==> src/rtl/alu_pkg.sv <==
// Shared ALU definitions: widths, opcodes, vector payload, sweep states and the reference model.
package alu_pkg;

    localparam int unsigned WIDTH = 4;
    localparam int unsigned OPW   = 3;
    localparam int unsigned NOPS  = 8;
    localparam int unsigned ERRW  = 12;

    localparam logic [OPW-1:0] OP_ADD = OPW'(0);
    localparam logic [OPW-1:0] OP_SUB = OPW'(1);
    localparam logic [OPW-1:0] OP_AND = OPW'(2);
    localparam logic [OPW-1:0] OP_OR  = OPW'(3);
    localparam logic [OPW-1:0] OP_XOR = OPW'(4);
    localparam logic [OPW-1:0] OP_NOT = OPW'(5);
    localparam logic [OPW-1:0] OP_SHL = OPW'(6);
    localparam logic [OPW-1:0] OP_SHR = OPW'(7);

    typedef struct packed {
        logic [OPW-1:0]   op;
        logic [WIDTH-1:0] a;
        logic [WIDTH-1:0] b;
    } alu_vec_t;

    typedef enum logic [1:0] {
        ST_IDLE,
        ST_DRIVE,
        ST_CHECK,
        ST_DONE
    } sweep_state_e;

    // Golden 5-bit ALU result.
    function automatic logic [WIDTH:0] alu_model(input logic [OPW-1:0]   op,
                                                 input logic [WIDTH-1:0] a,
                                                 input logic [WIDTH-1:0] b);
        alu_model = '0;
        case (op)
            OP_ADD:  alu_model = {1'b0, a} + {1'b0, b};
            OP_SUB:  alu_model = {1'b0, a} - {1'b0, b};
            OP_AND:  alu_model = {1'b0, a & b};
            OP_OR:   alu_model = {1'b0, a | b};
            OP_XOR:  alu_model = {1'b0, a ^ b};
            OP_NOT:  alu_model = {1'b0, ~a};
            OP_SHL:  alu_model = {a, 1'b0};
            OP_SHR:  alu_model = {2'b00, a[WIDTH-1:1]};
            default: alu_model = '0;
        endcase
    endfunction

    // Lowest enabled opcode; 0 for an empty mask.
    function automatic logic [OPW-1:0] first_op(input logic [NOPS-1:0] mask);
        first_op = '0;
        for (int i = NOPS - 1; i >= 0; i--) begin
            if (mask[i]) first_op = OPW'(i);
        end
    endfunction

    // Lowest enabled opcode strictly above op; op itself when none remains.
    function automatic logic [OPW-1:0] next_op(input logic [NOPS-1:0] mask,
                                               input logic [OPW-1:0]  op);
        next_op = op;
        for (int i = NOPS - 1; i >= 0; i--) begin
            if (mask[i] && (OPW'(i) > op)) next_op = OPW'(i);
        end
    endfunction

    function automatic logic has_next(input logic [NOPS-1:0] mask,
                                      input logic [OPW-1:0]  op);
        has_next = 1'b0;
        for (int i = 0; i < NOPS; i++) begin
            if (mask[i] && (OPW'(i) > op)) has_next = 1'b1;
        end
    endfunction

endpackage

==> src/rtl/alu_vec_gen.sv <==
// Op/a/b vector counter: b fastest, then a, then the next enabled opcode.
module alu_vec_gen
    import alu_pkg::*;
(
    input  logic            clk,
    input  logic            rst_n,
    input  logic            load_i,
    input  logic            adv_i,
    input  logic [NOPS-1:0] mask_i,
    output alu_vec_t        vec_o,
    output logic            last_vec_c
);

    logic [NOPS-1:0] mask_q;
    alu_vec_t        vec_q;
    alu_vec_t        vec_d;

    always_comb begin
        vec_d   = vec_q;
        vec_d.b = vec_q.b + WIDTH'(1);
        if (&vec_q.b) begin
            vec_d.a = vec_q.a + WIDTH'(1);
            if (&vec_q.a) vec_d.op = next_op(mask_q, vec_q.op);
        end
    end

    always_ff @(posedge clk or negedge rst_n) begin
        if (!rst_n) begin
            mask_q <= '0;
            vec_q  <= '0;
        end else if (load_i) begin
            mask_q <= mask_i;
            vec_q  <= alu_vec_t'{op: first_op(mask_i), a: '0, b: '0};
        end else if (adv_i) begin
            vec_q <= vec_d;
        end
    end

    assign vec_o      = vec_q;
    assign last_vec_c = (&vec_q.a) & (&vec_q.b) & ~has_next(mask_q, vec_q.op);

endmodule

==> config.mk <==
export PLATFORM = ihp-sg13g2
export DESIGN_NAME = alu_vec_gen
export DESIGN_NICKNAME = d
export VERILOG_FILES = /design/src/rtl/alu_pkg.sv /design/src/rtl/alu_vec_gen.sv
export SDC_FILE = /design/constraint.sdc
export NUM_CORES = 1
export LEC_CHECK = 0
export BUFFER_PORTS_ARGS = -buffer_cell sg13g2_buf_2
export CORE_AREA = 25 25 88 91
export CTS_BUF_LIST = sg13g2_buf_8 sg13g2_buf_16
export DETAILED_ROUTE_END_ITERATION = 10
export DIE_AREA = 0 0 113 116
export GPL_ROUTABILITY_DRIVEN = 0
export GPL_TIMING_DRIVEN = 0
export HOLD_SLACK_MARGIN = 0.02
export PLACE_DENSITY = 0.74
export SLEW_MARGIN = 20
export SYNTH_ARGS = -nofsm -noshare
export SYNTH_HDL_FRONTEND = slang
export SYNTH_SLANG_ARGS = --single-unit
==> constraint.sdc <==
create_clock -name clk -period 1.8 [get_ports clk]
set_input_delay 0.54 -clock clk [delete_from_list [all_inputs] [get_ports clk]]
set_output_delay 0.54 -clock clk [all_outputs]
set_load 0.1 [all_outputs]
==> results.md, run 1 <==
- Status: finished clean
- Worst r2r path cells: 5
- Detail Placement HPWL: about 2700 um
- Pwr per Cell Area: ~550 nW/um^2
- Initial Util: between 40% and 50%
- Post-CTS Setup Bufs: 0
- Top post-synthesis cells by area: dfrbpq_1, mux2_1, nor2_1
- Minimum hold slack: roughly 320 ps
- Number of global-route vias before repair: 849
- TritonCTS Buffers: 5
- F_max: between 600 and 700 MHz
- Clk Latency, worst-skew pair: 140 ps
- CP Launch Type: register
- Hold path depth: 1
- Min Tclk post-route: approximately 1600 ps
- Final Power: approximately 1200 uW
- Detailed Route Iter0 Violations: around 80
- CP Class: register to output port
- Global route overflow: 0
- Max VDD drop: about 3200 uV
- Syn Inst Count: 105
- PostCTS Resize Cnt: 0
- Clock sink total: 18
- GRT Overall Usage: 3.851%
- RSZ-0062 raised after global routing: no
- First-pass GRT wire length: ~5500 um
- Worst-case clock buffer depth: 2
- Slew Limit Fails: 0
- NumNets Final: 150
- Sequential-to-total area share from yosys stat: between 40% and 50%
- Slew HR: 91.06%
- N_taps: 0
- Buffers added on ports: 22
- Layout fillers: 225
- # H-tree levels: 2
- Flop-to-flop setup slack: about 790 ps
- Layout Utilization: a little over half
- Skew final: approximately 2.1 ps
- Crit end category: output port
- Total wire length: 3382 um
- Top post-synthesis cells by count: dfrbpq_1, nor2_1, mux2_1
- Max-fanout violation count: 0
- Ant. Diodes: 0
- Critical path arrival: roughly 1100 ps
- Antenna Violating Nets Remaining: 0
- Die area: roughly 13000 um^2
- Most common cell in the netlist: dfrbpq_1
- Mapped Nets: 117
- Crit share post-route: between 90 and 100%
- Highest fanout seen on the critical path: 6
- Final Hold Vio Count: 0
- Syn_area_per_cell: between 15 and 20 um^2
- Routed vias: around 830
- Mapped Area: about 1800 um^2
- Worst-Margin Slew: 224.3 ps
- Clock root buffer: buf_8
- Share of layout cells above drive strength 1: between 20% and 30%
- Synth Warn #: 1
- Clock Pin Slew Worst Setup and Hold Paths: 30 ps
- IO Pins: 24
- Data required time at the worst endpoint: 1260 ps
- Yosys top cell area share: between 40% and 50%
- #FFs+latches synth: 18
- Setup TNS: 0 ps
- Initial antenna violation count: 0
- Via-to-Cell Ratio: approximately 6
- Die Y: ~120 um
- Distinct cells, synth: 28
- Avg WL per Cell: around 25 um
- First-pass detailed-route iteration total: 4
- Core box area: around 4000 um^2
- Final setup viols: 0
- P&R area growth vs syn: 19.62%
- Largest area contributor in the netlist: dfrbpq_1
- Die X: 113 um
- Hold crit path type: register to register
- Max-Cap Viols: 0
- CTS Hold Bufs: 0
- Largest net degree at the start of global routing: 9
- Ys flop type: dfrbpq_1
- Rows: 17
- CTS tree: done
- Leakage dissipation: around 0.13 uW
- DRC viols: 0
==> layout by cell type, fill, tap and decap left out, types with 2 or more instances in the layout <==
cell | synthesis | final
a21oi_1 | 3 | 3
a221oi_1 | 2 | 2
a22oi_1 | 2 | 2
and2_1 | 2 | 2
and3_1 | 2 | 2
and4_1 | 3 | 3
buf_1 | 1 | 5
buf_2 | 0 | 22
buf_8 | 1 | 6
dfrbpq_1 | 18 | 18
inv_1 | 5 | 7
mux2_1 | 9 | 9
nand2_1 | 5 | 5
nand2b_1 | 3 | 3
nand3_1 | 4 | 4
nand4_1 | 2 | 2
nor2_1 | 12 | 12
nor2b_1 | 4 | 4
nor3_1 | 2 | 2
nor4_1 | 2 | 2
o21ai_1 | 6 | 6
or2_1 | 4 | 4
xnor2_1 | 2 | 2
xor2_1 | 6 | 6
==> state kept, by name (all words and copies together) (netlist names) <==
| signal | cells |
|---|---|
| mask_q | 7 |
| vec_o | 11 |
==> report_power, final <==
group	total, uW	internal (uW)	switching [uW]
Sequential	620	589	31.0
Combinational	258	86.8	171
Clock	313	207	106
Total	1190	884	308
==> per-stage QoR <==
stage	std cells	instance area, um^2	setup WS [ps]
floorplan	105	1822	3.215
global placement	127	2021	327.1
detailed placement	131	2050	298.1
CTS	138	2179	142.7
global route	138	2179	68.92
finish	138	2179	160.5
==> worst max-delay path, cell delays in order (launching register included) <==
cell      delay (ps)
dfrbpq_1         240
nor2_2            80
a22oi_1          160
and4_1           180
and2_1            90
buf_2            210
==> layout make-up <==
| type | count | area, um^2 | area share, % |
|---|---|---|---|
| Buffer | 2 | 30.84 | 1.415 |
| Clock buffer | 5 | 117.9 | 5.412 |
| Clock inverter | 2 | 10.89 | 0.4996 |
| Inverter | 5 | 27.22 | 1.249 |
| Multi-Input combinational cell | 80 | 881.8 | 40.47 |
| Sequential cell | 18 | 881.8 | 40.47 |
| Timing Repair Buffer | 26 | 228.6 | 10.49 |
==> final timing paths <==
| check | from | to |
|---|---|---|
| min reg2reg | mask_q[1]$_DFFE_PN0P_ | mask_q[1]$_DFFE_PN0P_ |
| min | mask_q[1]$_DFFE_PN0P_ | mask_q[1]$_DFFE_PN0P_ |
| max reg2reg | vec_o[9]$_DFFE_PN0P_ | vec_o[9]$_DFFE_PN0P_ |
| min in group asynchronous | rst_n | vec_o[6]$_DFFE_PN0P_ |
| max in group asynchronous | rst_n | mask_q[1]$_DFFE_PN0P_ |
| max | vec_o[9]$_DFFE_PN0P_ | last_vec_c |
==> per-layer routing <==
| metal | wire (um) | vias to the layer above | global-route usage, % |
|---|---|---|---|
| Metal3 | 1406 | 22 | 6.019 |
| Metal4 | 120 | 0 | 0 |
| Metal2 | 1854 | 356 | 9.740 |
| Metal1 | - | 447 | - |
| Metal5 | 0 | - | 0 |
==> logic make-up (layout without fill, tap and decap cells) <==
family | count (synthesis) | after routing | share of synthesized area [%]
compound gates | 15 | 15 | 8.761
xor+xnor | 8 | 8 | 6.375
simple gates | 48 | 48 | 24.30
mux | 9 | 9 | 8.965
buf+inv | 7 | 40 | 3.187
flops | 18 | 18 | 48.41
Power figures use the tool's default switching activity.
==> run 2: changes to the inputs <==
Settings changed: MAX_ROUTING_LAYER set to Metal4.
==> results.md, run 2 (synthesized netlist as in run 1, its figures left out) <==
- Die Y: 116 um (unchanged)
- Min Tclk post-route: 1642 ps (+2.447 ps)
- Layout fillers: 225 (unchanged)
- Initial Util: 45.43% (unchanged)
- Highest fanout seen on the critical path: 6 (unchanged)
- Max-Cap Viols: 0 (unchanged)
- Crit end category: output port
- CP Class: register to output port
- Data required time at the worst endpoint: 1260 ps (about the same)
- Metal4 WL post-DR: 87 um (-28%)
- Max VDD drop: 3157 uV (about the same)
- Clock root buffer: buf_8
- Number of global-route vias before repair: 865 (+1.9%)
- Detail Placement HPWL: 2696 um (unchanged)
- Metal2 WL: 1881 um (+1.5%)
- Crit share post-route: 91.22% (+0.14 points)
- Post-CTS Setup Bufs: 0 (unchanged)
- Routed vias: 813 (-1.5%)
- Placed cell area: 2050 um^2 (unchanged)
- Die X: 113 um (unchanged)
- Total wire length: 3389 um (+0.21%)
- Via-to-Cell Ratio: 5.891 (-1.5%)
- First-pass detailed-route iteration total: 4 (unchanged)
- P&R area growth vs syn: 19.62% (unchanged)
- Final setup viols: 0 (unchanged)
- IO Pins: 24 (unchanged)
- Minimum hold slack: 320.1 ps (+0.2260 ps)
- Max-fanout violation count: 0 (unchanged)
- CTS tree: done
- Setup TNS: 0 ps (unchanged)
- CTS Hold Bufs: 0 (unchanged)
- Leakage dissipation: 0.1275 uW (unchanged)
- Slew HR: 90.97% (about the same)
- N_taps: 0 (unchanged)
- Clock Pin Slew Worst Setup and Hold Paths: 30 ps (about the same)
- Global route overflow: 0 (unchanged)
- Initial antenna violation count: 0 (unchanged)
- Cell area after layout: 2179 um^2 (unchanged)
- Worst-Margin Slew: 226.3 ps (+2.052 ps)
- Buffers added on ports: 22 (unchanged)
- Slew Limit Fails: 0 (unchanged)
- First-pass GRT wire length: 5500 um (+0.13%)
- Metal3 WL: 1420 um (+1.0%)
- NumNets Final: 150 (unchanged)
- Share of layout cells above drive strength 1: 23.19% (unchanged)
- Hold crit path type: register to register
- RSZ-0062 raised after global routing: no
- CP Launch Type: register
- DRC viols: 0 (unchanged)
- F_max: 609.0 MHz (-0.15%)
- Number of flip-flops in the largest register: 11 (unchanged)
- Detailed Route Iter0 Violations: 87 (+7.4%)
- Core box area: 4010 um^2 (unchanged)
- Pwr per Cell Area: 546.4 nW/um^2 (about the same)
- Commonest non-fill, non-tap cell in the layout: buf_2
- Skew final: 1.608 ps (-0.4871 ps)
- Rows: 17 (unchanged)
- Antenna Violating Nets Remaining: 0 (unchanged)
- GRT Overall Usage: 5.313% (+1.5 points)
- TritonCTS Buffers: 5 (unchanged)
- Ant. Diodes: 0 (unchanged)
- Leading cell types in the layout, fill and taps excluded: buf_2, dfrbpq_1, nor2_1
- Clock sink total: 18 (unchanged)
- Final Hold Vio Count: 0 (unchanged)
- Critical path arrival: 1100 ps (about the same)
- Avg WL per Cell: 24.56 um (+0.21%)
- # H-tree levels: 2 (unchanged)
- PostCTS Resize Cnt: 0 (unchanged)
- Status: finished clean
- Largest net degree at the start of global routing: 9 (unchanged)
- Worst-case clock buffer depth: 2 (unchanged)
- Die area: 13110 um^2 (unchanged)
- Clk Latency, worst-skew pair: 140 ps (about the same)
run 2: cell counts in the layout (fill, tap and decap cells not counted):
Identical to the previous run, type by type.
run 2: worst max-delay path: stages (launching register included):
cell	delay [ps]
dfrbpq_1	240
nor2_2	80
a22oi_1	160
and4_1	180
and2_1	90
buf_2	210
run 2: cell type report:
class | instances | area (um^2) | area share [%]
Clock buffer | 5 | 117.9 | 5.412
Timing Repair Buffer | 26 | 228.6 | 10.49
Sequential cell | 18 | 881.8 | 40.47
Clock inverter | 2 | 10.89 | 0.4996
Multi-Input combinational cell | 80 | 881.8 | 40.47
Buffer | 2 | 30.84 | 1.415
Inverter | 5 | 27.22 | 1.249
run 2: metrics by stage:
stage          power, uW  util (%)  std cells  setup slack (ps)
2_1_floorplan      816.7         -        105             3.215
3_3_place_gp       872.7     50.41        127             327.1
3_5_place_dp       881.9     51.13        131             298.1
4_1_cts             1197     54.34        138             142.7
5_1_grt             1239     54.34        138             68.92
6_report            1191     54.34        138             158.0
run 2: worst paths after layout:
path	startpoint	end	slack [ps]	cells after the start
worst max-delay path	vec_o[9]$_DFFE_PN0P_	last_vec_c	160	5
worst min-delay path	mask_q[1]$_DFFE_PN0P_	mask_q[1]$_DFFE_PN0P_	320	1
worst max register to register	vec_o[9]$_DFFE_PN0P_	vec_o[9]$_DFFE_PN0P_	780	5
worst min register to register	mask_q[1]$_DFFE_PN0P_	mask_q[1]$_DFFE_PN0P_	320	1
max in group asynchronous	rst_n	mask_q[1]$_DFFE_PN0P_	920	2
min in group asynchronous	rst_n	vec_o[7]$_DFFE_PN0P_	590	1
run 2: routing by layer:
metal | track usage [%] | part of all wire [%]
Metal5 | - | 0
Metal4 | 0 | 2.6
Metal3 | 6.047 | 42
Metal2 | 9.705 | 56
run 2: where the power goes:
part           internal [uW]  switching (uW)
clock                    207             105
sequential               589            31.1
combinational           86.8             171
